File: src/rtl/connect_recv_pkg.sv
// Shared definitions for the CONNECT receive endpoint: flit field layout helpers
// and the output arbiter state encoding.
package connect_recv_pkg;

  localparam int FLIT_CTRL_BITS = 2;
  localparam int DATA_LSB       = 0;

  typedef enum logic [0:0] {
    ARB_IDLE = 1'b0,
    ARB_LOCK = 1'b1
  } arb_state_e;

  // Flit layout, MSB first: {valid, tail, dest, vc, data}
  function automatic int flit_width(input int dest_bits, input int vc_bits, input int data_w);
    return FLIT_CTRL_BITS + dest_bits + vc_bits + data_w;
  endfunction

  function automatic int vc_lsb(input int data_w);
    return DATA_LSB + data_w;
  endfunction

  function automatic int dest_lsb(input int data_w, input int vc_bits);
    return vc_lsb(data_w) + vc_bits;
  endfunction

  function automatic int tail_bit(input int data_w, input int vc_bits, input int dest_bits);
    return dest_lsb(data_w, vc_bits) + dest_bits;
  endfunction

  function automatic int valid_bit(input int data_w, input int vc_bits, input int dest_bits);
    return tail_bit(data_w, vc_bits, dest_bits) + 1;
  endfunction

endpackage

File: src/rtl/connect_vc_fifo.sv
// Per-VC first-word-fall-through buffer. The credit output is high while at
// least two slots are free, leaving one slot for a flit already in flight.
module connect_vc_fifo #(
  parameter int WIDTH = 33,
  parameter int DEPTH = 4
) (
  input  logic             clk,
  input  logic             rst_n,
  input  logic             wr_en,
  input  logic [WIDTH-1:0] wr_data,
  input  logic             rd_en,
  output logic [WIDTH-1:0] rd_data,
  output logic             empty,
  output logic             full,
  output logic             credit
);

  localparam int AW = $clog2(DEPTH);
  localparam int CW = AW + 1;

  logic [AW-1:0]    wr_ptr_q, wr_ptr_d;
  logic [AW-1:0]    rd_ptr_q, rd_ptr_d;
  logic [CW-1:0]    count_q, count_d;
  logic [WIDTH-1:0] mem_q [DEPTH];
  logic             wr_fire, rd_fire;

  assign empty   = (count_q == '0);
  assign full    = (count_q == CW'(DEPTH));
  assign credit  = (int'(count_q) <= DEPTH - 2);
  assign rd_data = mem_q[rd_ptr_q];
  assign wr_fire = wr_en && !full;
  assign rd_fire = rd_en && !empty;

  always_comb begin
    wr_ptr_d = wr_ptr_q;
    rd_ptr_d = rd_ptr_q;
    count_d  = count_q;
    if (wr_fire) wr_ptr_d = wr_ptr_q + AW'(1);
    if (rd_fire) rd_ptr_d = rd_ptr_q + AW'(1);
    case ({wr_fire, rd_fire})
      2'b10:   count_d = count_q + CW'(1);
      2'b01:   count_d = count_q - CW'(1);
      default: count_d = count_q;
    endcase
  end

  always_ff @(posedge clk or negedge rst_n) begin
    if (!rst_n) begin
      wr_ptr_q <= '0;
      rd_ptr_q <= '0;
      count_q  <= '0;
    end else begin
      wr_ptr_q <= wr_ptr_d;
      rd_ptr_q <= rd_ptr_d;
      count_q  <= count_d;
    end
  end

  // Storage is not reset: contents are only observable through a non-zero count.
  always_ff @(posedge clk) begin
    if (wr_fire) mem_q[wr_ptr_q] <= wr_data;
  end

endmodule

File: src/rtl/connect_recv_endpoint.sv
// Receive endpoint: filters and buffers network flits per VC and presents them to
// the user through a wormhole-locking arbiter. Counters exist only with CONNECT_RECV_STATS_EN.
module connect_recv_endpoint
  import connect_recv_pkg::*;
#(
  parameter int NUM_VCS         = 2,
  parameter int VC_BITS         = 1,
  parameter int DEST_BITS       = 2,
  parameter int FLIT_DATA_WIDTH = 32,
  parameter int FIFO_DEPTH      = 4,
  parameter int MY_ID           = 0,
  localparam int FLIT_W         = flit_width(DEST_BITS, VC_BITS, FLIT_DATA_WIDTH)
) (
  input  logic                       CLK,
  input  logic                       RST_N,
  input  logic [FLIT_W-1:0]          flit_in,
  output logic                       get_flit_en,
  output logic [NUM_VCS-1:0]         nonfull_vcs,
  output logic                       nonfull_vcs_en,
  output logic                       usr_valid,
  input  logic                       usr_ready,
  output logic [FLIT_DATA_WIDTH-1:0] usr_data,
  output logic [VC_BITS-1:0]         usr_vc,
  output logic                       usr_tail,
  output logic                       dest_err,
  output logic                       ovf_err,
  output logic [31:0]                flit_cnt,
  output logic [31:0]                pkt_cnt
);

  localparam int VC_LSB    = vc_lsb(FLIT_DATA_WIDTH);
  localparam int DEST_LSB  = dest_lsb(FLIT_DATA_WIDTH, VC_BITS);
  localparam int TAIL_BIT  = tail_bit(FLIT_DATA_WIDTH, VC_BITS, DEST_BITS);
  localparam int VALID_BIT = valid_bit(FLIT_DATA_WIDTH, VC_BITS, DEST_BITS);
  localparam int ENTRY_W   = FLIT_DATA_WIDTH + 1;

  logic                       in_valid, in_tail;
  logic [DEST_BITS-1:0]       in_dest;
  logic [VC_BITS-1:0]         in_vc;
  logic [FLIT_DATA_WIDTH-1:0] in_data;
  logic                       dest_ok, vc_ok, tgt_full, accept;
  logic                       set_dest_err, set_ovf_err;

  logic [NUM_VCS-1:0] fifo_wr, fifo_rd, fifo_empty, fifo_full, fifo_credit;
  logic [ENTRY_W-1:0] fifo_dout [NUM_VCS];

  arb_state_e         state_q, state_d;
  logic [VC_BITS-1:0] lock_vc_q, lock_vc_d;
  logic [VC_BITS-1:0] last_vc_q, last_vc_d;
  logic               hold_q, hold_d;
  logic [VC_BITS-1:0] hold_vc_q, hold_vc_d;
  logic               dest_err_q, dest_err_d;
  logic               ovf_err_q, ovf_err_d;

  logic               hi_found, lo_found, scan_found;
  logic [VC_BITS-1:0] hi_vc, lo_vc, scan_vc, sel_vc;
  logic               sel_empty;
  logic [ENTRY_W-1:0] sel_dout;
  logic               xfer;

  assign in_valid = flit_in[VALID_BIT];
  assign in_tail  = flit_in[TAIL_BIT];
  assign in_dest  = flit_in[DEST_LSB +: DEST_BITS];
  assign in_vc    = flit_in[VC_LSB +: VC_BITS];
  assign in_data  = flit_in[DATA_LSB +: FLIT_DATA_WIDTH];

  assign dest_ok = (in_dest == DEST_BITS'(MY_ID));
  assign vc_ok   = (int'(in_vc) < NUM_VCS);

  // Fullness is taken from registered occupancy, so a same-cycle dequeue never frees a slot.
  always_comb begin
    tgt_full = 1'b0;
    for (int v = 0; v < NUM_VCS; v++) begin
      if (in_vc == VC_BITS'(v)) tgt_full = fifo_full[v];
    end
  end

  assign accept       = in_valid && dest_ok && vc_ok && !tgt_full;
  assign set_dest_err = in_valid && !dest_ok;
  assign set_ovf_err  = in_valid && dest_ok && (!vc_ok || tgt_full);

  for (genvar v = 0; v < NUM_VCS; v++) begin : g_vc
    assign fifo_wr[v] = accept && (in_vc == VC_BITS'(v));
    assign fifo_rd[v] = xfer && (sel_vc == VC_BITS'(v));

    connect_vc_fifo #(
      .WIDTH (ENTRY_W),
      .DEPTH (FIFO_DEPTH)
    ) u_fifo (
      .clk     (CLK),
      .rst_n   (RST_N),
      .wr_en   (fifo_wr[v]),
      .wr_data ({in_tail, in_data}),
      .rd_en   (fifo_rd[v]),
      .rd_data (fifo_dout[v]),
      .empty   (fifo_empty[v]),
      .full    (fifo_full[v]),
      .credit  (fifo_credit[v])
    );
  end

  // Round-robin scan: lowest non-empty VC above the last grant, else lowest at or below it.
  always_comb begin
    hi_found = 1'b0;
    lo_found = 1'b0;
    hi_vc    = '0;
    lo_vc    = '0;
    for (int v = 0; v < NUM_VCS; v++) begin
      if (!fifo_empty[v]) begin
        if (v > int'(last_vc_q)) begin
          if (!hi_found) begin
            hi_found = 1'b1;
            hi_vc    = VC_BITS'(v);
          end
        end else if (!lo_found) begin
          lo_found = 1'b1;
          lo_vc    = VC_BITS'(v);
        end
      end
    end
    scan_found = hi_found || lo_found;
    scan_vc    = hi_found ? hi_vc : lo_vc;
  end

  // A stalled choice in IDLE is held so the presented flit cannot switch VCs.
  always_comb begin
    if (state_q == ARB_LOCK)  sel_vc = lock_vc_q;
    else if (hold_q)          sel_vc = hold_vc_q;
    else                      sel_vc = scan_vc;
    sel_empty = 1'b1;
    sel_dout  = '0;
    for (int v = 0; v < NUM_VCS; v++) begin
      if (sel_vc == VC_BITS'(v)) begin
        sel_empty = fifo_empty[v];
        sel_dout  = fifo_dout[v];
      end
    end
  end

  assign usr_valid = !sel_empty && (state_q == ARB_LOCK || hold_q || scan_found);
  assign usr_data  = sel_dout[FLIT_DATA_WIDTH-1:0];
  assign usr_tail  = sel_dout[FLIT_DATA_WIDTH];
  assign usr_vc    = sel_vc;
  assign xfer      = usr_valid && usr_ready;

  always_comb begin
    state_d    = state_q;
    lock_vc_d  = lock_vc_q;
    last_vc_d  = last_vc_q;
    hold_d     = hold_q;
    hold_vc_d  = hold_vc_q;
    dest_err_d = dest_err_q | set_dest_err;
    ovf_err_d  = ovf_err_q | set_ovf_err;
    if (xfer) begin
      last_vc_d = sel_vc;
      hold_d    = 1'b0;
      case (state_q)
        ARB_IDLE: begin
          if (!usr_tail) begin
            state_d   = ARB_LOCK;
            lock_vc_d = sel_vc;
          end
        end
        ARB_LOCK: if (usr_tail) state_d = ARB_IDLE;
        default:  state_d = ARB_IDLE;
      endcase
    end else if (state_q == ARB_IDLE && usr_valid) begin
      hold_d    = 1'b1;
      hold_vc_d = sel_vc;
    end
  end

  always_ff @(posedge CLK or negedge RST_N) begin
    if (!RST_N) begin
      state_q    <= ARB_IDLE;
      lock_vc_q  <= '0;
      last_vc_q  <= VC_BITS'(NUM_VCS - 1);
      hold_q     <= 1'b0;
      hold_vc_q  <= '0;
      dest_err_q <= 1'b0;
      ovf_err_q  <= 1'b0;
    end else begin
      state_q    <= state_d;
      lock_vc_q  <= lock_vc_d;
      last_vc_q  <= last_vc_d;
      hold_q     <= hold_d;
      hold_vc_q  <= hold_vc_d;
      dest_err_q <= dest_err_d;
      ovf_err_q  <= ovf_err_d;
    end
  end

  assign dest_err       = dest_err_q;
  assign ovf_err        = ovf_err_q;
  assign get_flit_en    = RST_N;
  assign nonfull_vcs_en = RST_N;
  assign nonfull_vcs    = fifo_credit & {NUM_VCS{RST_N}};

`ifdef CONNECT_RECV_STATS_EN
  logic [31:0] flit_cnt_q, flit_cnt_d;
  logic [31:0] pkt_cnt_q, pkt_cnt_d;

  always_comb begin
    flit_cnt_d = flit_cnt_q + (accept ? 32'd1 : 32'd0);
    pkt_cnt_d  = pkt_cnt_q + ((xfer && usr_tail) ? 32'd1 : 32'd0);
  end

  always_ff @(posedge CLK or negedge RST_N) begin
    if (!RST_N) begin
      flit_cnt_q <= '0;
      pkt_cnt_q  <= '0;
    end else begin
      flit_cnt_q <= flit_cnt_d;
      pkt_cnt_q  <= pkt_cnt_d;
    end
  end

  assign flit_cnt = flit_cnt_q;
  assign pkt_cnt  = pkt_cnt_q;
`else
  assign flit_cnt = '0;
  assign pkt_cnt  = '0;
`endif

endmodule

File: config.mk
export PLATFORM = asap7
export DESIGN_NAME = connect_recv_endpoint
export DESIGN_NICKNAME = d
export VERILOG_FILES = /design/src/rtl/connect_recv_pkg.sv /design/src/rtl/connect_vc_fifo.sv /design/src/rtl/connect_recv_endpoint.sv
export SDC_FILE = /design/constraint.sdc
export NUM_CORES = 1
export LEC_CHECK = 0
export ABC_AREA = 1
export BUFFER_PORTS_ARGS = -buffer_cell BUFx2_ASAP7_75t_R
export CAP_MARGIN = 20
export CORE_ASPECT_RATIO = 0.75
export CORE_MARGIN = 2
export CORE_UTILIZATION = 60
export CORNER = TC
export CTS_CLUSTER_DIAMETER = 20
export CTS_CLUSTER_SIZE = 16
export DETAILED_ROUTE_END_ITERATION = 12
export HOLD_SLACK_MARGIN = 12.0
export PLACE_DENSITY = 0.82
export SYNTH_ARGS = -nofsm -noshare
export SYNTH_HDL_FRONTEND = slang
export SYNTH_SLANG_ARGS = --single-unit
File: constraint.sdc
# times in ps, capacitances in fF
create_clock -name CLK -period 379 [get_ports CLK]
set_input_delay 56.85 -clock CLK [delete_from_list [all_inputs] [get_ports CLK]]
set_output_delay 56.85 -clock CLK [all_outputs]
set_load 0.5 [all_outputs]
Word level (Yosys, flattened, before mapping)
Memories as Yosys holds them, arrays and structs flattened.
Cells that the tools add are included.

storage, ports and cells
  input port bits = 40
  logic and storage cells = 97
  flip-flop bits (word level) = 21
  bits in writable memories = 264
  latch bits = 0
  output and inout port bits = 105
  memories kept = 2
  memory bits (read-only) = 0

memories
  name                  words  width  read ports  clocked after Yosys merged registers in  write ports  line                   source
  g_vc[0].u_fifo.mem_q  4      33     1           0                                        1            connect_vc_fifo.sv:24  logic [WIDTH-1:0] mem_q [DEPTH];
  g_vc[1].u_fifo.mem_q  4      33     1           0                                        1            connect_vc_fifo.sv:24

operators by class
  bitwise logic cells = 8
  $add $sub $neg = 8
  $mul = 0
  equal/unequal tests = 6
  $lt $le $gt $ge = 3
  reduce and logical (&&, ||, !) cells = 33
  shifts and indexed selects = 0
  divide/modulo/power cells = 0
  multiplexer cells = 24

operators with widths
  cell                 number
  $mux 33              1
  $mux 1               21
  $logic_and 1x1->1    15
  $pmux 3 s2           2
  $add 2x1->2 const B  4
  $logic_not 1->1      7
  $add 3x1->3 const B  2
  $eq 3x3->1 const B   2
  $le 3x2->1 const B   2
  $logic_not 3->1      2
  $reduce_bool 2->1    3
  $sub 3x1->3 const B  2
  $not 1->1            5
  $eq 2x1->1 const B   2
  $eq 2x2->1 const B   2
  $logic_or 1x1->1     3
  $reduce_and 3->1     1
  $and 2x2->2          1
  $logic_not 2->1      1
  $or 1x1->1           2
  $reduce_and 2->1     1
  $gt 1x1->1 const A   1

Longest topological paths before layout
Gate-level depths: netlist (run 1).

  depth after elaboration = 15
  depth in mapped cells = 10

Cells and area by module
A second synthesis (run 1) with hierarchy kept.

unflattened totals
  cells, all modules = 1,748
  area, all modules = 209.558 um^2

by module, submodules not included
  module                 instances  sequential area each (um^2)  area each (um^2)  cells an instance
  connect_vc_fifo        2          41.145                       95.134            769
  connect_recv_endpoint  1          2.654                        19.289            210

Worst setup path after synthesis (run 1)
No wires, ideal clock.

  kind = flip-flop to output port
  from = register g_vc[0].u_fifo.count_q[0]
  to = output usr_data[10]
  slack = 57.4 ps
  cell stages (with the launch flop) = 10
  arrival time = 264.8 ps
  data required time = 322.2 ps
  path buffers = 2
  path through = DFFASRHQNx1 > NAND2x2 > OAI21x1 > AOI21x1 > NOR2x2 > INVx4 > BUFx12f > BUFx12f > AOI21x1 > AO21x2

on the way
  longest elaborated chain between the ends = 8

ends and longest elaborated chain
  what                    line                          source
  start, declared         connect_vc_fifo.sv:23         logic [CW-1:0] count_q, count_d;
  start signal, assigned  connect_vc_fifo.sv:55         count_q <= count_d;
  $logic_not 3->1         connect_vc_fifo.sv:27         assign empty = (count_q == '0);
  $mux 1                  connect_recv_endpoint.sv:115  end else if (!lo_found) begin
  $mux 1                  connect_recv_endpoint.sv:110  if (v > int'(last_vc_q)) begin
  $mux 1                  connect_recv_endpoint.sv:109  if (!fifo_empty[v]) begin
  $mux 1                  connect_recv_endpoint.sv:122  scan_vc = hi_found ? hi_vc : lo_vc;
  $mux 1                  connect_recv_endpoint.sv:128  else if (hold_q) sel_vc = hold_vc_q;
  $mux 1                  connect_recv_endpoint.sv:127  if (state_q == ARB_LOCK) sel_vc = lock_vc_q;
  net usr_vc              connect_recv_endpoint.sv:23   output logic [VC_BITS-1:0] usr_vc,
  $mux 33                 connect_recv_endpoint.sv:133  if (sel_vc == VC_BITS'(v)) begin
  end, declared           connect_recv_endpoint.sv:22   output logic [FLIT_DATA_WIDTH-1:0] usr_data,

The timed path passes the listed nets, and every way through them passes these cells.

Worst setup path in the final report (run 1)
  from = register g_vc[0].u_fifo.count_q[0]
  to = output usr_data[16]

on the way
  longest elaborated chain between the ends = 8

ends and longest elaborated chain
  what             line
  $logic_not 3->1  connect_vc_fifo.sv:27
  $mux 1           connect_recv_endpoint.sv:115
  $mux 1           connect_recv_endpoint.sv:110
  $mux 1           connect_recv_endpoint.sv:109
  $mux 1           connect_recv_endpoint.sv:122
  $mux 1           connect_recv_endpoint.sv:128
  $mux 1           connect_recv_endpoint.sv:127
  $mux 33          connect_recv_endpoint.sv:133

Every way passes these cells.

==> results.md, run 1 <==
- Fill count: 1600
- Minimum clock period: 423.5 ps
- Type of element capturing the critical path: primary output
- WS Path Type: flop to primary output
- Area occupied by multi-input gates: 95.57 µm²
- CTS clk-pin slew, worst paths: 21 ps
- Area growth syn-to-layout: 8.478%
- Leak pwr: 172.5 nW
- CTS Buffer Depth: 3
- Number of port buffers: 80
- WL/cell: 2.337 µm
- Share of layout cells above drive strength 1: 0.2977
- Vias in the first global route: 12112
- Initial drt markers: 313
- First-pass GRT wire length: 6.361 mm
- Pre-CTS setup slack: 30.21 ps
- Synth Warn #: 1
- Switching share of power: 0.3487
- Routing usage on M3: 0.1848
- Seq. cell area: 84.94 µm²
- Fin. max-slew vios: 0
- Post-Syn Area: 197.9 µm²
- Fin worst setup slack: -44.54 ps
- Internal power: 0.003333 W
- DRC: 0
- Post-synth top area share: 0.3889
- Root buffer cell: BUFx4
- Clock skew: 6.955 ps
- Largest net degree at the start of global routing: 69
- Most frequent cells in the layout: 264 x AO21x1, 264 x DFFHQNx1, 244 x NAND2x1
- Via Count: 13616
- Antenna diodes: 0
- CP arrival: 367 ps
- CTS tree: done
- DRT Pass-1 Iters: 4
- Global Route M2 Usage: 0.2476
- Total CTS buffers: 21
- Share of total power in sequential cells: 0.395
- Placed cells: 1623
- Yosys top cell by area: DFFHQNx1
- Die area: 492.7 µm²
- HPWL after DPL: 2.595 mm
- Failing checks: negative setup slack
- Die width: 24.97 µm
- GRT Max-Usage Layer: M2
- Avg Cell Area, Syn: 0.1341 µm²
- CP required: 322 ps
- PD cells: 23830 nW/µm²
- Status: finished, violations left
- WL final: 4.136 mm
- Initial Util: 0.6154
- CP Max Fanout: 8
- Psw: 0.001784 W
- Num Clock Sinks: 285
- Synth Register Bits: 285
- Worst min-delay path category: input pin to flop
- Remaining global-route overflow: 0
- Insertion delay to the later sink of the worst-skew pair: 97 ps
- Hold Fails Final Rpt: 0
- Drt via density: 7.693
- Total GRT Usage: 0.09699
- GR Util M4: 0.02261
- Core area: 321.6 µm²
- Row Count: 57
- I/O pins: 145
- Logic pwr share: 0.512
- F_max: 2361 MHz
- GPL Wtd Cong: 0.5644
- Period utilization: 1.118
- Register area share after synthesis: 0.4291
- H-Tree Depth: 1
- Endpoints failing setup: 33
- Chip height: 19.73 µm
- Actual slew at the worst max-slew pin: 115.4 ps
- Clock power share: 0.093
- Worst relative slew slack: 0.6393
- Post-Synthesis Cells: 1476
- Distinct cell type count of the synthesized netlist: 34
- # Max-Cap Violations: 0
- Antenna Violating Nets Remaining: 0
- Largest cells by area after synthesis: DFFHQNx1 39%, AO21x1 12%, NAND2x1 11%
- Cell Count, Final, Fillers Out: 1770
- RSZ-0062 raised after global routing: yes
- Worst VDD drop: 7.657 mV
- Startpoint types: flop
- Final #Nets: 1691
## sequential cells by signal, summed over array words and instances, names as in the netlist
signal	cells
g_vc.u_fifo.mem_q	264
g_vc.u_fifo.count_q	6
g_vc.u_fifo.rd_ptr_q	4
g_vc.u_fifo.wr_ptr_q	4
dest_err	1
hold_q	1
hold_vc_q	1
last_vc_q	1
lock_vc_q	1
ovf_err	1
state_q	1
## Yosys cell counts (all sizes together)
cell       number
AND3            5
NOR3            2
BUF           172
NAND3           5
DFFHQN        264
OA211           1
XOR2           13
OAI21           8
OA21          135
NAND2         251
AO21          304
AOI21          74
AO32           32
NOR2          148
AND2            7
AOI22           2
INV            29
TIEHI           1
OA22            1
TIELO           1
DFFASRHQN      21
## worst paths after layout
path	depth (start not counted)	startpoint	end	slack, ps
setup / recovery	9	g_vc[0].u_fifo.count_q[0]	usr_data[16]	-45
hold / removal	4	flit_in[18]	g_vc[1].u_fifo.mem_q[1][18]	22
setup reg to reg	10	g_vc[0].u_fifo.count_q[0]	g_vc[0].u_fifo.mem_q[2][22]	15
hold reg to reg	2	g_vc[1].u_fifo.mem_q[0][19]	g_vc[1].u_fifo.mem_q[0][19]	65
max in group asynchronous	7	RST_N	last_vc_q	267
min in group asynchronous	6	RST_N	dest_err	27
## routing by layer
metal  share of wire  vias up  wire, µm
M3              0.45      988      1874
M6                 0        0         0
M5             0.032        2       133
M1                 -     5128         -
M4              0.14      143       562
M2              0.38     7355      1564
M7                 0        -         0
## metrics by stage
stage	TNS (ps)	instance area (µm²)	utilization	hold WS [ps]	power, W
finish	-1292	214.7	0.6676	22.08	0.005117
global route	-1796	214.7	0.6676	15.77	0.005286
CTS	-1341	213.0	0.6621	12.24	0.005047
detailed placement	0	199.7	0.6211	50.15	0.004423
global placement	0	199.7	0.6211	50.07	0.004398
floorplan	0	201.6	-	30.18	0.004055
## critical path, cell delays in order, from the launching register on
cell and delay [ps]:
DFFASRHQNx1 71, NAND2x2 21, OAI21x1 15, AOI21x1 22
NOR2x2 24, INVx5 24, BUFx12f 27, AOI21x1 11
AO21x2 27, BUFx3 17
## repair_timing
action,4_1_cts,5_1_grt
gates resized for setup,36,10
pin swaps,5,8
setup endpoints to repair,34,34
endpoints found under the hold margin,293,8
setup buffers,14,11
gates cloned,5,1
hold buffers,88,2
## power groups by stage
stage / clock [W] / combinational [W] / sequential, W
after floorplan: 0 / 0.00203 / 0.00203
after global placement: 0 / 0.00234 / 0.00205
after CTS: 0.000475 / 0.00255 / 0.00202
after global routing: 0.000501 / 0.00274 / 0.00205
final: 0.000474 / 0.00262 / 0.00202
after detailed placement: 0 / 0.00236 / 0.00206
## kinds of logic (layout without fill, tap and decap cells)
logic type,after synthesis,count (layout),synth area share
AO/OA/AOI/OAI,557,557,0.2769
XOR/XNOR,13,13,0.01061
buffers and inverters,201,298,0.08817
flip-flops,285,285,0.4291
other,2,85,0.0004420
AND/OR/NAND/NOR,418,418,0.1948
## final cells by class
| class | count | share of cell area |
|---|---|---|
| multi-input cells | 988 | 0.4451 |
| inverters | 29 | 0.007062 |
| repair buffers | 240 | 0.1000 |
| clock inverters | 1 | 0.0003395 |
| clock buffers | 27 | 0.01874 |
| tie cells | 85 | 0.01732 |
| repair inverters | 1 | 0.0003395 |
| flip-flops and latches | 285 | 0.3956 |
| well taps | 114 | 0.01548 |
Note: power is estimated with default switching activity, not from simulation.
==> inputs of run 2 (changes only) <==
Settings changed: ABC_AREA 1 to default, HOLD_SLACK_MARGIN 12.0 to default.
==> run 2 against run 1 <==
Effect of this change: the run still ends with negative setup slack unresolved; maximum frequency rose by 1.2%; total power increased by 2.1%; first-iteration DRC count is 5.8% lower; largest cell class unchanged.
==> results.md, run 2 <==
- Largest net degree at the start of global routing: 67 (-2.9%)
- Share of total power in sequential cells: 0.390 (-0.005)
- F_max: 2390 MHz (+1.2%)
- Total CTS buffers: 21 (unchanged)
- CP Max Fanout: 18 (+10)
- Most frequent cells in the layout: 267 x AO21x1, 264 x DFFHQNx1, 233 x NOR2x1
- Avg Cell Area, Syn: 0.1252 µm² (-6.6%)
- Number of port buffers: 80 (unchanged)
- Die area: 496.2 µm² (+0.71%)
- Initial Util: 0.6175 (+0.002067)
- HP Start: flit_in[0]
- Drt via density: 7.456 (-3.1%)
- Largest cells by area after synthesis: DFFHQNx1 39%, AO21x1 12%, NOR2x1 10%
- Initial drt markers: 295 (-5.8%)
- PD cells: 24070 nW/µm² (+1.0%)
- Synth Flop Type: DFFHQNx1
- Number of flip-flops in the largest register: 264 (unchanged)
- Post-Syn Area: 199.6 µm² (+0.85%)
- Hold depth: 3 (-1)
- Type of element capturing the critical path: primary output
- Yosys top cell by area: DFFHQNx1
- Failing checks: negative setup slack
- Register area share after synthesis: 0.4255 (-0.003636)
- Antenna Violating Nets Remaining: 0 (unchanged)
- I/O pins: 145 (unchanged)
- HPWL after DPL: 2.445 mm (-5.8%)
- Reg-to-reg startpoint: g_vc[1].u_fifo.count_q[0]
- Status: finished, violations left
- WS Path Type: flop to primary output
- Remaining global-route overflow: 0 (unchanged)
- Area growth syn-to-layout: 8.721%
- Clock power share: 0.090 (-0.003)
- Logic pwr share: 0.520 (+0.008)
- R2R Setup Slk: 32 ps (+17 ps)
- RSZ-0062 raised after global routing: yes
- Routing usage on M3: 0.1921 (+0.007310)
- Hold endpoint: g_vc[1].u_fifo.mem_q[1][0]
- Fin util: 0.6714 (+0.003738)
- Asr flop ratio synth: 0.07368 (unchanged)
- Chip height: 19.80 µm (+0.34%)
- DRC: 0 (unchanged)
- Num Clock Sinks: 285 (unchanged)
- Synth Register Bits: 285 (unchanged)
- H-Tree Depth: 1 (unchanged)
- # Max-Cap Violations: 0 (unchanged)
- DP Area: 202.9 µm² (+1.6%)
- Vias in the first global route: 12138 (+0.21%)
- Antenna diodes: 0 (unchanged)
- Leak pwr: 172.6 nW (about the same)
- Largest regs: g_vc.u_fifo.mem_q: 264 flops, g_vc.u_fifo.count_q: 6 flops
- Root buffer cell: BUFx4
- CTS clk-pin slew, worst paths: 21 ps (about the same)
- Worst relative slew slack: 0.4470 (-0.1922)
- Post-Synthesis Cells: 1594 (+8.0%)
- Synth Warn #: 1 (unchanged)
- Period utilization: 1.104 (-0.01336)
- Final #Nets: 1762 (+4.2%)
- RR Endpoint: g_vc[1].u_fifo.mem_q[3][11]
- CTS Buffer Depth: 3 (unchanged)
- CTS tree: done
- GR Util M4: 0.01706 (-0.005552)
- CP arrival: 362 ps (-5 ps)
- Actual slew at the worst max-slew pin: 177.0 ps (+61.52 ps)
- Worst R2R Path Depth: 7 (-3)
- Total GRT Usage: 0.09625 (-0.0007456)
- Pre-CTS setup slack: 22.09 ps (-8.122 ps)
- Fin. max-slew vios: 0 (unchanged)
- WL/cell: 2.232 µm (-4.5%)
- Top post-synthesis cells by count: 268 x AO21x1, 264 x DFFHQNx1, 234 x NOR2x1
- Switching share of power: 0.3302 (-0.01847)
- Startpoint types: flop
- Biggest register: g_vc.u_fifo.mem_q
- Hold Fails Final Rpt: 0 (unchanged)
- GRT Max-Usage Layer: M2
- Worst min-delay path category: input pin to flop
- Most common cell after layout, fill and taps aside: AO21x1
- Global Route M2 Usage: 0.2424 (-0.005289)
- DRT Pass-1 Iters: 4 (unchanged)
- Internal power: 0.003499 W (+5.0%)
- Endpoints failing setup: 35 (+6.1%)
- Via Count: 13719 (+0.76%)
- Insertion delay to the later sink of the worst-skew pair: 96 ps (about the same)
- Row Count: 57 (unchanged)
- WL final: 4.106 mm (-0.73%)
- Worst VDD drop: 9.990 mV (+30%)
- Fin area: 217.0 µm² (+1.1%)
- Core area: 323.3 µm² (+0.52%)
- Clock skew: 6.519 ps (-0.4364 ps)
- Share of layout cells above drive strength 1: 0.2735 (-0.02424)
- Distinct cell type count of the synthesized netlist: 39 (+15%)
- First-pass GRT wire length: 6.316 mm (-0.71%)
- Minimum clock period: 418.5 ps (-5.065 ps)
- Count leader, synth: AO21x1
- Die width: 25.06 µm (+0.36%)
- CP required: 322 ps (about the same)
- Post-synth top area share: 0.3856 (-0.003295)
- Psw: 0.001725 W (-3.3%)
- Fin worst setup slack: -39.48 ps (+5.065 ps)
- GPL Wtd Cong: 0.5471 (-3.1%)
[run 2: repair_timing]
item / in CTS / in global routing
setup buffers: 17 / 2
hold endpoints to repair: 285 / 0
hold buffers: 43 / 0
gates cloned: 14 / 1
gates resized for setup: 57 / 15
pin swaps: 5 / 4
setup endpoints to repair: 35 / 35
[run 2: worst max-delay path: stages (launching register included)]
cell	delay [ps]
DFFASRHQNx1	71
BUFx6f	28
BUFx24	26
OA211x2	51
OR3x1	30
OA21x2	18
BUFx3	17
[run 2: cell type report]
class                      count  area [µm²]
clock buffer                  26       3.951
tie                           85       3.718
multi-input combinational    977       93.28
inverter                     153       6.765
tap                          114       3.324
sequential                   285       84.94
fill                        1662       106.2
timing repair buffer         199       20.98
clock inverter                 1     0.07290
[run 2: stage by stage]
stage | hold slack [ps] | TNS [ps] | instances | total power (W)
3_3_place_gp | 55.49 | 0 | 1736 | 0.004428
3_5_place_dp | 56.51 | 0 | 1736 | 0.004458
4_1_cts | 5.818 | -931.8 | 1837 | 0.005192
2_1_floorplan | 30.18 | 0 | 1677 | 0.004062
5_1_grt | 3.819 | -1376 | 1840 | 0.005406
6_report | 8.161 | -904.5 | 1840 | 0.005224
[run 2: cell families after synthesis]
kind of cell           count (synthesis)  share of synthesized area
flip-flops                           285                     0.4255
other                                  2                  0.0004382
XOR/XNOR                              15                    0.01205
AO/OA/AOI/OAI                        494                     0.2448
buffers and inverters                330                     0.1089
AND/OR/NAND/NOR                      468                     0.2083
[run 2: power groups by stage]
stage / sequential (W) / combinational, W / clock [W]
after floorplan: 0.00205 / 0.00202 / 0
after global placement: 0.00207 / 0.00236 / 0
after detailed placement: 0.00207 / 0.00238 / 0
after CTS: 0.00204 / 0.00268 / 0.000473
after global routing: 0.00206 / 0.00285 / 0.000495
final: 0.00204 / 0.00272 / 0.000471
[run 2: how the worst max path moves through the flow]
stage | start | endpoint | slack (ps) | cells after the start
after floorplan | g_vc[1].u_fifo.count_q[1] | usr_data[25] | 54 | 7
after global placement | state_q | usr_data[26] | 28 | 7
after detailed placement | state_q | usr_data[28] | 22 | 7
after CTS | g_vc[1].u_fifo.count_q[0] | usr_data[19] | -30 | 7
after global routing | g_vc[1].u_fifo.count_q[2] | usr_data[19] | -47 | 7
final | g_vc[1].u_fifo.rd_ptr_q[0] | usr_data[19] | -39 | 6
[run 2: routing by layer]
layer	share of wire	wire length (µm)	vias to the layer above
M1	-	-	5303
M2	0.38	1561	7338
M3	0.47	1914	924
M4	0.12	491	152
M5	0.033	135	2
M6	0.00073	3	0
M7	0	0	-
==> inputs of run 3 (changes only) <==
--- a/config.mk
+++ b/config.mk
@@ -19,2 +19,4 @@
 export SYNTH_HDL_FRONTEND = slang
+export SYNTH_HIERARCHICAL = 1
+export SYNTH_MINIMUM_KEEP_SIZE = 0
 export SYNTH_SLANG_ARGS = --single-unit
--- a/constraint.sdc
+++ b/constraint.sdc
@@ -4,2 +4,2 @@
 set_output_delay 56.85 -clock CLK [all_outputs]
-set_load 0.5 [all_outputs]
+set_load 1 [all_outputs]
==> run 3 against run 2 <==
Effect of this change: the run still ends with negative setup slack unresolved; design area increased by 2.8%; core utilization decreased by 1.7 points; highest routed layer is now M5; sequential cell count unchanged; largest cell class unchanged.
==> results.md, run 3 <==
- Die area: 511.5 µm² (+3.1%)
- CTS Buffer Depth: 3 (unchanged)
- Row Count: 59 (+3.5%)
- Number of flip-flops in the largest register: 264 (unchanged)
- Die width: 25.46 µm (+1.6%)
- Worst hold slack: 1.232 ps (-6.928 ps)
- R2R Setup Slk: 2 ps (-30 ps)
- HPWL after DPL: 2.692 mm (+10%)
- Power Total: 0.005288 W (+1.2%)
- Initial drt markers: 349 (+18%)
- DP Area: 209.1 µm² (+3.1%)
- Hold endpoint: g_vc[0].u_fifo/mem_q[0][3]
- Clock skew: 8.029 ps (+1.511 ps)
- Largest net degree at the start of global routing: 40 (-40%)
- Seq. cell area: 84.94 µm² (unchanged)
- Hold depth: 2 (-1)
- CTS clk-pin slew, worst paths: 16 ps (-5 ps)
- Minimum clock period: 410.0 ps (-8.465 ps)
- Worst VDD drop: 10.07 mV (+0.80%)
- HP Start: flit_in[3]
- Status: finished, violations left
- CP startpoint: g_vc[0].u_fifo/count_q[1]
- WS Path Type: flop to primary output
- Actual slew at the worst max-slew pin: 135.2 ps (-41.75 ps)
- Synth Register Bits: 285 (unchanged)
- Asr flop ratio synth: 0.07368 (unchanged)
- Count leader, synth: AO21x1
- Post-Syn Area: 207.2 µm² (+3.8%)
- Num Clock Sinks: 285 (unchanged)
- Post-synth top area share: 0.3716 (-0.01403)
- Type of element capturing the critical path: primary output
- Period utilization: 1.082 (-0.02233)
- Total CTS buffers: 21 (unchanged)
- Drt via density: 7.504 (+0.65%)
- Antenna diodes: 0 (unchanged)
- CP arrival: 353 ps (-8 ps)
- WL/cell: 2.288 µm (+2.5%)
- Fin area: 223.0 µm² (+2.8%)
- CP required: 322 ps (about the same)
- DRT Pass-1 Iters: 4 (unchanged)
- Final #Nets: 1809 (+2.7%)
- WL final: 4.324 mm (+5.3%)
- Placed cells: 1815 (+4.6%)
- DRC: 0 (unchanged)
- Fill count: 1700 (+2.3%)
- Avg Cell Area, Syn: 0.1240 µm² (-1.0%)
- Reg-to-reg startpoint: g_vc[0].u_fifo/count_q[0]
- Largest regs: g_vc.u_fifo/mem_q: 264 flops, g_vc.u_fifo/count_q: 6 flops
- RSZ-0062 raised after global routing: yes
- RR Endpoint: g_vc[0].u_fifo/mem_q[2][20]
- Pre-CTS setup slack: 19.42 ps (-2.662 ps)
- Worst min-delay path category: input pin to flop
- Vias in the first global route: 12826 (+5.7%)
- H-Tree Depth: 1 (unchanged)
- Remaining global-route overflow: 0 (unchanged)
- Fin worst setup slack: -31.01 ps (+8.465 ps)
- Failing checks: negative setup slack
- F_max: 2439 MHz (+2.1%)
- Synth Flop Type: DFFHQNx1
- Initial Util: 0.6082 (-0.009350)
- Worst R2R Path Depth: 11 (+4)
- CP Max Fanout: 36 (+18)
- Endpoints failing setup: 33 (-5.7%)
- I/O pins: 145 (unchanged)
- Share of layout cells above drive strength 1: 0.2963 (+0.02281)
- # Max-Cap Violations: 0 (unchanged)
- Distinct cell type count of the synthesized netlist: 34 (-13%)
- First-pass GRT wire length: 6.678 mm (+5.7%)
- Worst relative slew slack: 0.5775 (+0.1305)
- Yosys top cell by area: DFFHQNx1
- CTS tree: done
- Startpoint types: flop
- Leak pwr: 190.8 nW (+11%)
- Number of port buffers: 80 (unchanged)
- Most common cell after layout, fill and taps aside: AO21x1
- Antenna Violating Nets Remaining: 0 (unchanged)
- Synth Warn #: 34 (+33)
- Insertion delay to the later sink of the worst-skew pair: 88 ps (-9 ps)
- Area occupied by multi-input gates: 97.99 µm² (+5.0%)
- Top post-synthesis cells by count: 272 x AO21x1, 264 x DFFHQNx1, 209 x NOR2x1
- PD cells: 23710 nW/µm² (-1.5%)
- Largest cells by area after synthesis: DFFHQNx1 37%, AO21x1 11%, NOR2x1 8.8%
- Biggest register: g_vc.u_fifo/mem_q
- GPL Wtd Cong: 0.5604 (+2.4%)
- Fin. max-slew vios: 0 (unchanged)
- Via Count: 14183 (+3.4%)
- Most frequent cells in the layout: 272 x AO21x1, 264 x DFFHQNx1, 209 x NOR2x1
- Core area: 340.6 µm² (+5.4%)
- Register area share after synthesis: 0.4100 (-0.01548)
- Total GRT Usage: 0.09744 (+0.001198)
- Hold Fails Final Rpt: 0 (unchanged)
- Area growth syn-to-layout: 7.657%
- Chip height: 20.09 µm (+1.5%)
- Cell Count, Final, Fillers Out: 1890 (+2.7%)
- Root buffer cell: BUFx8
- Post-Synthesis Cells: 1671 (+4.8%)
## run 3: cell types whose count changed after synthesis, moves of 24 or more
cell / previous run / this run
AND3x1: 5 / 77
NOR2x1: 234 / 209
AO21x2: 0 / 98
NAND2x1: 174 / 137
OA211x2: 105 / 77
OR3x1: 34 / 10
## run 3: cells by family (layout without fill, tap and decap cells)
logic type             after synthesis  in the layout  share of synthesized area
AO/OA/AOI/OAI                      563            563                     0.2672
XOR/XNOR                            10             10                   0.007742
buffers and inverters              351            370                     0.1178
flip-flops                         285            285                     0.4100
other                                4             85                  0.0008445
AND/OR/NAND/NOR                    458            459                     0.1964
## run 3: where the power goes
group          switching (W)  internal, W  total (W)
sequential          0.000312      0.00167    0.00198
combinational        0.00110      0.00152    0.00262
clock               0.000309     0.000372   0.000682
## run 3: how the worst max path moves through the flow
stage                     cells after the start  slack (ps)                    endpoint
final                                         7         -31                usr_data[13]
after global routing                          8         -38                usr_data[29]
after CTS                                     8         -30                usr_data[26]
after detailed placement                      8          19                usr_data[26]
after global placement                        8          20                usr_data[26]
after floorplan                              10        0.04  g_vc[0].u_fifo/rd_ptr_q[1]
## run 3: area by class of cell
type / instances / area share
multi-input combinational: 1032 / 0.4394
sequential: 285 / 0.3809
timing repair buffer: 180 / 0.08407
inverter: 163 / 0.03275
clock buffer: 26 / 0.03046
tie: 85 / 0.01667
tap: 118 / 0.01543
timing repair inverter: 1 / 0.0003922
## run 3: layer usage
metal	routed length (µm)	global-route usage	vias up
M2	1637	0.2393	7588
M4	521	0.02437	150
M6	0	0	0
M7	0	0	-
M1	-	-	5521
M5	134	0.01684	0
M3	2030	0.1937	924
## run 3: stage by stage
step	utilization	setup TNS (ps)
final	0.6547	-848.1
after CTS	0.6501	-832.3
after detailed placement	0.6137	0
after global routing	0.6547	-1197
after global placement	0.6137	0
after floorplan	-	0
## run 3: critical path: stages (launching register included)
cell and delay (ps):
DFFASRHQNx1 60, AND3x2 36, NOR2x1 15, OA31x2 33
BUFx16f 30, OA21x2 35, AO21x2 26, BUFx3 18
## run 3: timing repair
| item | CTS | global route |
|---|---|---|
| pin swaps | 21 | 7 |
| endpoints found under the setup margin | 35 | 58 |
| endpoints found under the hold margin | 33 | 7 |
| hold buffers | 8 | 5 |
| resized for setup | 73 | 14 |
| setup buffers | 17 | 6 |
| cloned | 12 | 1 |
